`src/rtl/maquina_maluca_pkg.sv`:
```
// Shared definitions for the coffee machine FSM and its cycle monitor:
// machine state encoding, monitor error codes and monitor FSM states.
package maquina_maluca_pkg;

  // Machine states, same encoding as the maquina_maluca state output
  localparam logic [3:0] IDLE                = 4'd1;
  localparam logic [3:0] LIGAR               = 4'd2;
  localparam logic [3:0] VERIFICAR           = 4'd3;
  localparam logic [3:0] ENCHER_RESERVATORIO = 4'd4;
  localparam logic [3:0] MOER_CAFE           = 4'd5;
  localparam logic [3:0] COLOCAR_NO_FILTRO   = 4'd6;
  localparam logic [3:0] PASSAR_AGUA         = 4'd7;
  localparam logic [3:0] TAMPEAR             = 4'd8;
  localparam logic [3:0] REALIZAR_EXTRACAO   = 4'd9;

  // Monitor error codes
  localparam logic [2:0] ERR_NENHUM      = 3'd0;
  localparam logic [2:0] ERR_CODIFICACAO = 3'd1;
  localparam logic [2:0] ERR_TRANSICAO   = 3'd2;
  localparam logic [2:0] ERR_TRAVAMENTO  = 3'd3;
  localparam logic [2:0] ERR_RECARGAS    = 3'd4;

  // Monitor FSM encoding
  typedef enum logic [1:0] {
    MON_IDLE  = 2'd0,
    MON_CICLO = 2'd1,
    MON_ERRO  = 2'd2,
    MON_SYNC  = 2'd3
  } mon_estado_t;

  // True when the value is one of the nine defined machine states
  function automatic logic estado_valido(input logic [3:0] s);
    return (s >= IDLE) && (s <= REALIZAR_EXTRACAO);
  endfunction

endpackage

```
`src/rtl/verifica_transicao.sv`:
```
// Legality table of the brew graph: tells whether prev -> cur is an allowed
// step and whether cur is a defined state encoding. Purely combinational.
module verifica_transicao
  import maquina_maluca_pkg::*;
(
  input  logic [3:0] prev,
  input  logic [3:0] cur,
  output logic       legal,
  output logic       encoding_ok
);

  // Decode the allowed successor set of prev; self-loops are always allowed
  // here, their duration is policed separately by the hold counter.
  always_comb begin
    encoding_ok = estado_valido(cur);
    legal       = 1'b0;
    if (encoding_ok && estado_valido(prev)) begin
      if (cur == prev) begin
        legal = 1'b1;
      end else begin
        case (prev)
          IDLE:                legal = (cur == LIGAR);
          LIGAR:               legal = (cur == VERIFICAR);
          VERIFICAR:           legal = (cur == ENCHER_RESERVATORIO) || (cur == MOER_CAFE);
          ENCHER_RESERVATORIO: legal = (cur == VERIFICAR);
          MOER_CAFE:           legal = (cur == COLOCAR_NO_FILTRO);
          COLOCAR_NO_FILTRO:   legal = (cur == PASSAR_AGUA);
          PASSAR_AGUA:         legal = (cur == TAMPEAR);
          TAMPEAR:             legal = (cur == REALIZAR_EXTRACAO);
          REALIZAR_EXTRACAO:   legal = (cur == IDLE);
          default:             legal = 1'b0;
        endcase
      end
    end
  end

endmodule

```
`src/rtl/monitor_ciclo_cafe.sv`:
```
// Passive observer of the maquina_maluca state output. Validates every
// sampled transition, counts completed brews, measures the last brew length
// and latches the first violation until software clears it.
module monitor_ciclo_cafe
  import maquina_maluca_pkg::*;
#(
  parameter int MAX_HOLD    = 16,
  parameter int MAX_REFILLS = 3,
  parameter int CNT_W       = 16
) (
  input  logic             clk,
  input  logic             rst,
  input  logic [3:0]       state_in,
  input  logic             clear,
  output logic             em_ciclo,
  output logic             cafe_pronto,
  output logic [CNT_W-1:0] cafes_total,
  output logic [7:0]       ciclo_len,
  output logic             erro,
  output logic [2:0]       erro_cod,
  output logic [3:0]       erro_estado
);

  // Counters are sized to hold one step past their limit, then saturate
  localparam int HOLD_W = $clog2(MAX_HOLD + 2);
  localparam int REF_W  = $clog2(MAX_REFILLS + 2);

  mon_estado_t       estado;
  logic [3:0]        prev;
  logic [HOLD_W-1:0] hold_cnt;
  logic [REF_W-1:0]  refill_cnt;
  logic [7:0]        len_cnt;

  logic              transicao_ok;
  logic              codificacao_ok;
  logic              self_loop;
  logic              entra_encher;
  logic              travado;
  logic              recargas_demais;
  logic [2:0]        viol_cod;

  verifica_transicao u_verifica (
    .prev        (prev),
    .cur         (state_in),
    .legal       (transicao_ok),
    .encoding_ok (codificacao_ok)
  );

  // Classify the current sample; the highest-priority violation wins
  always_comb begin
    self_loop       = (state_in == prev) && (state_in != IDLE);
    entra_encher    = (state_in == ENCHER_RESERVATORIO) && (prev != ENCHER_RESERVATORIO);
    travado         = self_loop && (hold_cnt >= HOLD_W'(MAX_HOLD));
    recargas_demais = (estado == MON_CICLO) && entra_encher &&
                      (refill_cnt >= REF_W'(MAX_REFILLS));
    viol_cod        = ERR_NENHUM;
    if (!codificacao_ok) begin
      viol_cod = ERR_CODIFICACAO;
    end else if (!transicao_ok) begin
      viol_cod = ERR_TRANSICAO;
    end else if (recargas_demais) begin
      viol_cod = ERR_RECARGAS;
    end else if (travado) begin
      viol_cod = ERR_TRAVAMENTO;
    end
  end

  // Monitor FSM with all statistics and outputs registered alongside it
  always_ff @(posedge clk or posedge rst) begin
    if (rst) begin
      estado      <= MON_IDLE;
      prev        <= IDLE;
      hold_cnt    <= '0;
      refill_cnt  <= '0;
      len_cnt     <= '0;
      em_ciclo    <= 1'b0;
      cafe_pronto <= 1'b0;
      cafes_total <= '0;
      ciclo_len   <= '0;
      erro        <= 1'b0;
      erro_cod    <= ERR_NENHUM;
      erro_estado <= 4'd0;
    end else begin
      prev        <= state_in;
      cafe_pronto <= 1'b0;
      if (self_loop) begin
        if (hold_cnt < HOLD_W'(MAX_HOLD + 1)) begin
          hold_cnt <= hold_cnt + HOLD_W'(1);
        end
      end else begin
        hold_cnt <= HOLD_W'(1);
      end

      if (clear) begin
        erro        <= 1'b0;
        erro_cod    <= ERR_NENHUM;
        erro_estado <= 4'd0;
        cafes_total <= '0;
        ciclo_len   <= '0;
        em_ciclo    <= 1'b0;
        case (estado)
          MON_IDLE:  estado <= MON_IDLE;
          MON_CICLO: estado <= MON_SYNC;
          MON_ERRO:  estado <= (state_in == IDLE) ? MON_IDLE : MON_SYNC;
          MON_SYNC:  estado <= MON_SYNC;
          default:   estado <= MON_IDLE;
        endcase
      end else begin
        case (estado)
          MON_IDLE: begin
            if (viol_cod != ERR_NENHUM) begin
              estado      <= MON_ERRO;
              erro        <= 1'b1;
              erro_cod    <= viol_cod;
              erro_estado <= state_in;
            end else if ((prev == IDLE) && (state_in == LIGAR)) begin
              estado     <= MON_CICLO;
              em_ciclo   <= 1'b1;
              len_cnt    <= 8'd1;
              refill_cnt <= '0;
            end
          end
          MON_CICLO: begin
            if (viol_cod != ERR_NENHUM) begin
              estado      <= MON_ERRO;
              em_ciclo    <= 1'b0;
              erro        <= 1'b1;
              erro_cod    <= viol_cod;
              erro_estado <= state_in;
            end else if ((prev == REALIZAR_EXTRACAO) && (state_in == IDLE)) begin
              estado      <= MON_IDLE;
              em_ciclo    <= 1'b0;
              cafe_pronto <= 1'b1;
              cafes_total <= cafes_total + CNT_W'(1);
              ciclo_len   <= len_cnt;
            end else begin
              if (len_cnt != 8'd255) begin
                len_cnt <= len_cnt + 8'd1;
              end
              if (entra_encher && (refill_cnt < REF_W'(MAX_REFILLS + 1))) begin
                refill_cnt <= refill_cnt + REF_W'(1);
              end
            end
          end
          MON_ERRO: begin
            estado <= MON_ERRO;
          end
          MON_SYNC: begin
            if (state_in == IDLE) begin
              estado <= MON_IDLE;
            end
          end
          default: begin
            estado <= MON_IDLE;
          end
        endcase
      end
    end
  end

endmodule
```
`config.mk`:
```
export PLATFORM = ihp-sg13g2
export DESIGN_NAME = monitor_ciclo_cafe
export DESIGN_NICKNAME = d
export VERILOG_FILES = /design/src/rtl/maquina_maluca_pkg.sv /design/src/rtl/verifica_transicao.sv /design/src/rtl/monitor_ciclo_cafe.sv
export SDC_FILE = /design/constraint.sdc
export NUM_CORES = 1
export LEC_CHECK = 0
export BUFFER_PORTS_ARGS = -buffer_cell sg13g2_buf_2
export CORE_MARGIN = 35
export CORE_UTILIZATION = 50
export CTS_BUF_LIST = sg13g2_buf_8
export CTS_CLUSTER_SIZE = 8
export DETAILED_ROUTE_END_ITERATION = 16
export PLACE_DENSITY = 0.83
export SLEW_MARGIN = 20
export SYNTH_ARGS = -nofsm -noshare
export SYNTH_HDL_FRONTEND = slang
export SYNTH_SLANG_ARGS = --single-unit
```
`constraint.sdc`:
```
create_clock -name clk -period 1.4 [get_ports clk]
set_input_delay 0.21 -clock clk [delete_from_list [all_inputs] [get_ports clk]]
set_output_delay 0.21 -clock clk [all_outputs]
set_load 0.02 [all_outputs]
```
==> flow_summary.html <==
<table>
<tr><th>Metric</th><th>Value</th></tr>
<tr><th colspan="2">STA</th></tr>
<tr><td>Worst slew pin tran</td><td>around 230 ps</td></tr>
<tr><td>Number of hold violations in the final report</td><td>0</td></tr>
<tr><td>Post-layout worst setup margin</td><td>-77.5 ps</td></tr>
<tr><td>Setup-violating endpoint count in the final report</td><td>17</td></tr>
<tr><td>Max-fanout violation count</td><td>0</td></tr>
<tr><td>Final clock skew</td><td>2.96 ps</td></tr>
<tr><td>Slew Viols, Final</td><td>0</td></tr>
<tr><td>FMAX</td><td>677 MHz</td></tr>
<tr><td>Slew HR</td><td>90.8%</td></tr>
<tr><td>Unrepaired setup endpoints after global routing</td><td>true</td></tr>
<tr><td>Min Tclk post-route</td><td>1480 ps</td></tr>
<tr><td>Fraction of the cycle the final worst path needs</td><td>106%</td></tr>
<tr><th colspan="2">Power</th></tr>
<tr><td>Static Leakage</td><td>261 nW</td></tr>
<tr><td>Power per standard cell area</td><td>494 nW/um^2</td></tr>
<tr><td>Total net switching power</td><td>0.510 mW</td></tr>
<tr><td>Maximum vdd ir drop</td><td>5.53 mV</td></tr>
<tr><td>Clock group share of total power</td><td>25.3%</td></tr>
<tr><td>Combinational cell fraction of total power</td><td>6.9%</td></tr>
<tr><td>Relative contribution of sequential cells to total power</td><td>67.8%</td></tr>
<tr><td>Internal portion of total power</td><td>2.75 mW</td></tr>
<tr><td>Switching part of the total</td><td>15.6%</td></tr>
<tr><th colspan="2">Yosys</th></tr>
<tr><td>Syn nets</td><td>333</td></tr>
<tr><td>Dominant cells by area after synthesis</td><td>sg13g2_dfrbpq_1 51%, sg13g2_a21oi_1 6.1%, sg13g2_nor2_1 5.2%</td></tr>
<tr><td>Synthesized instance count</td><td>326</td></tr>
<tr><td>Area of the mapped netlist</td><td>5340 sq um</td></tr>
<tr><td>Flip-flop and latch count after synthesis</td><td>56</td></tr>
<tr><td>Yosys Warn Count</td><td>1</td></tr>
<tr><td>Leading area contributor after synthesis</td><td>sg13g2_dfrbpq_1</td></tr>
<tr><td>Post-synthesis sequential area ratio</td><td>roughly half</td></tr>
<tr><td>Distinct cell type count of the synthesized netlist</td><td>35</td></tr>
<tr><td>Avg Synthesized Cell Area</td><td>about 16 sq um</td></tr>
<tr><td>Synth top area share</td><td>51.4%</td></tr>
<tr><th colspan="2">Final layout</th></tr>
<tr><td>Area added between synthesis and finish</td><td>23.7%</td></tr>
<tr><td>Final core utilization</td><td>65.2%</td></tr>
<tr><td>Post-route non-filler standard cell count</td><td>455</td></tr>
<tr><td>Share of cells above drive strength 1</td><td>20.9%</td></tr>
<tr><td>Final instance area</td><td>6610 sq um</td></tr>
<tr><td>Final layout net count</td><td>464</td></tr>
<tr><td>Filler Cells Inserted</td><td>between 400 and 500</td></tr>
<tr><td>Antenna cell count</td><td>0</td></tr>
<tr><th colspan="2">Clocking</th></tr>
<tr><td>Clock tree from TritonCTS</td><td>built</td></tr>
<tr><td>Clock Path Buffers</td><td>2</td></tr>
<tr><td>Number of CTS-inserted buffers</td><td>9</td></tr>
<tr><td>H-tree levels</td><td>3</td></tr>
<tr><td>Clock insertion delay at the later pin of the skew report</td><td>between 150 and 200 ps</td></tr>
<tr><td>Root Buffer Master</td><td>sg13g2_buf_8</td></tr>
<tr><td>Sinks on the clock net</td><td>56</td></tr>
<tr><td>Clock slew at the register clock pins of the worst setup and hold paths</td><td>30 ps</td></tr>
<tr><th colspan="2">Floorplanning</th></tr>
<tr><td>Num tapcells</td><td>0</td></tr>
<tr><td>Number of rows created at floorplan</td><td>26</td></tr>
<tr><td>Die Width</td><td>approximately 170 microns</td></tr>
<tr><td>Total I/O pin count</td><td>41</td></tr>
<tr><td>Die Y-Extent</td><td>173 microns</td></tr>
<tr><td>Area inside the core boundary</td><td>approximately 10,000 sq um</td></tr>
<tr><td>Die area</td><td>30,100 sq um</td></tr>
<tr><td>Initial Utilization</td><td>a little over half</td></tr>
<tr><th colspan="2">Place</th></tr>
<tr><td>Standard cell area after detailed placement</td><td>6160 sq um</td></tr>
<tr><td>Buffers added on ports</td><td>40</td></tr>
<tr><td>Cell count after placement</td><td>431</td></tr>
<tr><td>Worst setup slack before clock tree synthesis</td><td>-187 ps</td></tr>
<tr><td>Detailed placement HPWL</td><td>~8.4 mm</td></tr>
<tr><td>Weighted congestion reported at the end of routability-driven placement</td><td>0.515</td></tr>
<tr><th colspan="2">Setup path</th></tr>
<tr><td>Worst path max stage delay</td><td>240 ps</td></tr>
<tr><td>Combined buffer and inverter count along the critical path</td><td>2</td></tr>
<tr><td>Crit Path Max Fanout</td><td>7</td></tr>
<tr><td>CP max-delay cell</td><td>sg13g2_nor4_2</td></tr>
<tr><td>Class of the most critical setup path</td><td>reg2reg</td></tr>
<tr><td>Required arrival time at the worst endpoint</td><td>about 1400 ps</td></tr>
<tr><td>Cells along the critical path</td><td>buf_2 -&gt; xor2_1 -&gt; nor4_2 -&gt; buf_1 -&gt; a21o_1 -&gt; a21o_1 -&gt; a21oi_2 -&gt; mux2_1 -&gt; o21ai_1</td></tr>
<tr><td>Crit end category</td><td>flip-flop</td></tr>
<tr><td>Most used cell along the critical path</td><td>sg13g2_a21o_1</td></tr>
<tr><td>Startpoint type of the worst setup path</td><td>flip-flop</td></tr>
<tr><td>Gate family responsible for the most delay along the worst path</td><td>compound AO/OA/AOI/OAI gates</td></tr>
<tr><td>Signal arrival time at the worst endpoint</td><td>1520 ps</td></tr>
<tr><th colspan="2">Run status</th></tr>
<tr><td>Violations in the final reports</td><td>setup timing</td></tr>
<tr><td>Outcome</td><td>finished, violations left</td></tr>
<tr><th colspan="2">Routing</th></tr>
<tr><td>Antenna Violating Nets Remaining</td><td>0</td></tr>
<tr><td>Top metal layer carrying routed signals</td><td>Metal4</td></tr>
<tr><td>Total via count after detailed routing</td><td>2,707</td></tr>
<tr><td>Number of optimization iterations in the first detailed-route pass</td><td>4</td></tr>
<tr><td>Metal3 wire length</td><td>between 4 and 5 mm</td></tr>
<tr><td>Average detailed-routed wire length per instance</td><td>between 20 and 25 microns</td></tr>
<tr><td>DRC violation count after routing</td><td>0</td></tr>
<tr><td>1st-iter DRT viols</td><td>~130</td></tr>
<tr><td>Number of vias per cell</td><td>5.95</td></tr>
<tr><td>Drt total wl</td><td>11.0 mm</td></tr>
<tr><td>Metal4 wire length</td><td>570 microns</td></tr>
<tr><td>Wire length on Metal2</td><td>5.85 mm</td></tr>
<tr><th colspan="2">GRT</th></tr>
<tr><td>First-pass GRT wire length</td><td>16.9 mm</td></tr>
<tr><td>Pin count of the biggest net entering global routing</td><td>9</td></tr>
<tr><td>Number of antenna violations at the first check in global routing</td><td>0</td></tr>
<tr><td>Vias in the first global route</td><td>approximately 2,600</td></tr>
<tr><td>Total gr overflow</td><td>0</td></tr>
<tr><td>All-layer global routing usage</td><td>4.76%</td></tr>
<tr><th colspan="2">Run</th></tr>
<tr><td>Max-cap violations</td><td>0</td></tr>
<tr><th colspan="2">Hold path</th></tr>
<tr><td>Worst min-delay path class</td><td>in2reg</td></tr>
</table>
==> power by group through the flow <==
stage,registers [mW],logic (mW),clock network (mW)
after floorplan,2.23,0.133,0
after global placement,2.23,0.198,0
after detailed placement,2.23,0.206,0
after CTS,2.21,0.212,0.850
after global routing,2.21,0.246,0.896
final,2.21,0.225,0.826
==> final timing paths <==
check / startpoint / to / slack [ps] / depth (start not counted)
setup reg to reg: prev[2]$_DFF_PP0_ / estado[1]$_DFFE_PP0P_ / -80 / 9
min in group asynchronous: rst / cafes_total[8]$_DFFE_PP0P_ / 320 / 2
hold / removal: state_in[1] / prev[1]$_DFF_PP0_ / 180 / 1
setup / recovery: prev[2]$_DFF_PP0_ / estado[1]$_DFFE_PP0P_ / -80 / 9
hold reg to reg: refill_cnt[2]$_DFFE_PP0P_ / refill_cnt[2]$_DFFE_PP0P_ / 290 / 1
max in group asynchronous: rst / ciclo_len[5]$_DFFE_PP0P_ / 620 / 4
==> per-layer routing <==
| layer | vias to the layer above | GRT usage (%) |
|---|---|---|
| Metal5 | - | 0 |
| Metal4 | 0 | 0.115 |
| Metal3 | 88 | 7.06 |
| Metal2 | 1212 | 12.5 |
| Metal1 | 1407 | - |
==> flip-flops by register name, indices dropped and copies added, names as in the netlist <==
signal,count
erro,1
erro_estado,4
estado,2
em_ciclo,1
ciclo_len,8
cafe_pronto,1
prev,4
cafes_total,16
erro_cod,3
hold_cnt,5
refill_cnt,3
len_cnt,8
==> cell families (layout without fill, tap and decap cells) <==
family,Yosys count,count (layout),share of synthesized area (%)
simple gates,140,140,22.7
xor+xnor,23,23,6.25
compound gates,73,73,13.6
mux,1,1,0.340
buf+inv,33,162,5.77
flops,56,56,51.4
==> layout make-up <==
| type | count | area [sq um] | share of cell area, % |
|---|---|---|---|
| sequential | 56 | 2750 | 41.6 |
| inverter | 21 | 116 | 1.76 |
| timing repair buffer | 132 | 1130 | 17.1 |
| clock buffer | 9 | 212 | 3.21 |
| multi-input combinational | 237 | 2400 | 36.3 |
==> synthesized netlist by cell type, drive strengths merged <==
cell type  number
dfrbpq         56
nor2           39
a21oi          37
nand2          37
inv            21
o21ai          18
xnor2          15
nand3          14
buf            12
a21o           11
nor2b           9
nor3            8
xor2            8
and2            6
nand4           6
a22oi           5
and3            5
nand2b          4
nor4            4
or2             3
a221oi          2
and4            2
mux2            1
nand3b          1
or3             1
or4             1
==> repair_timing <==
action,in CTS,in global routing
setup endpoints to repair,26,29
setup buffers,6,9
resized for setup,14,15
hold buffers,0,0
pin swaps,8,12
==> cell usage in the layout (no fill, tap or decap), drive strengths merged <==
cell    synthesis  final
buf            12    141
dfrbpq         56     56
nor2           39     39
nand2          37     37
a21oi          37     37
inv            21     21
o21ai          18     18
xnor2          15     15
nand3          14     14
a21o           11     11
nor2b           9      9
xor2            8      8
nor3            8      8
nand4           6      6
and2            6      6
and3            5      5
a22oi           5      5
nand2b          4      4
nor4            4      4
or2             3      3
and4            2      2
a221oi          2      2
or4             1      1
nand3b          1      1
or3             1      1
mux2            1      1
==> stage by stage <==
stage                     hold WS (ps)  TNS (ps)  power (mW)
after global placement             276     -1550        2.42
after floorplan                    242     -86.1        2.36
final                              181      -771        3.26
after detailed placement           283     -3000        2.43
after CTS                          169      -154        3.27
after global routing               176     -2440        3.35
(Power assumes the default switching activity.)
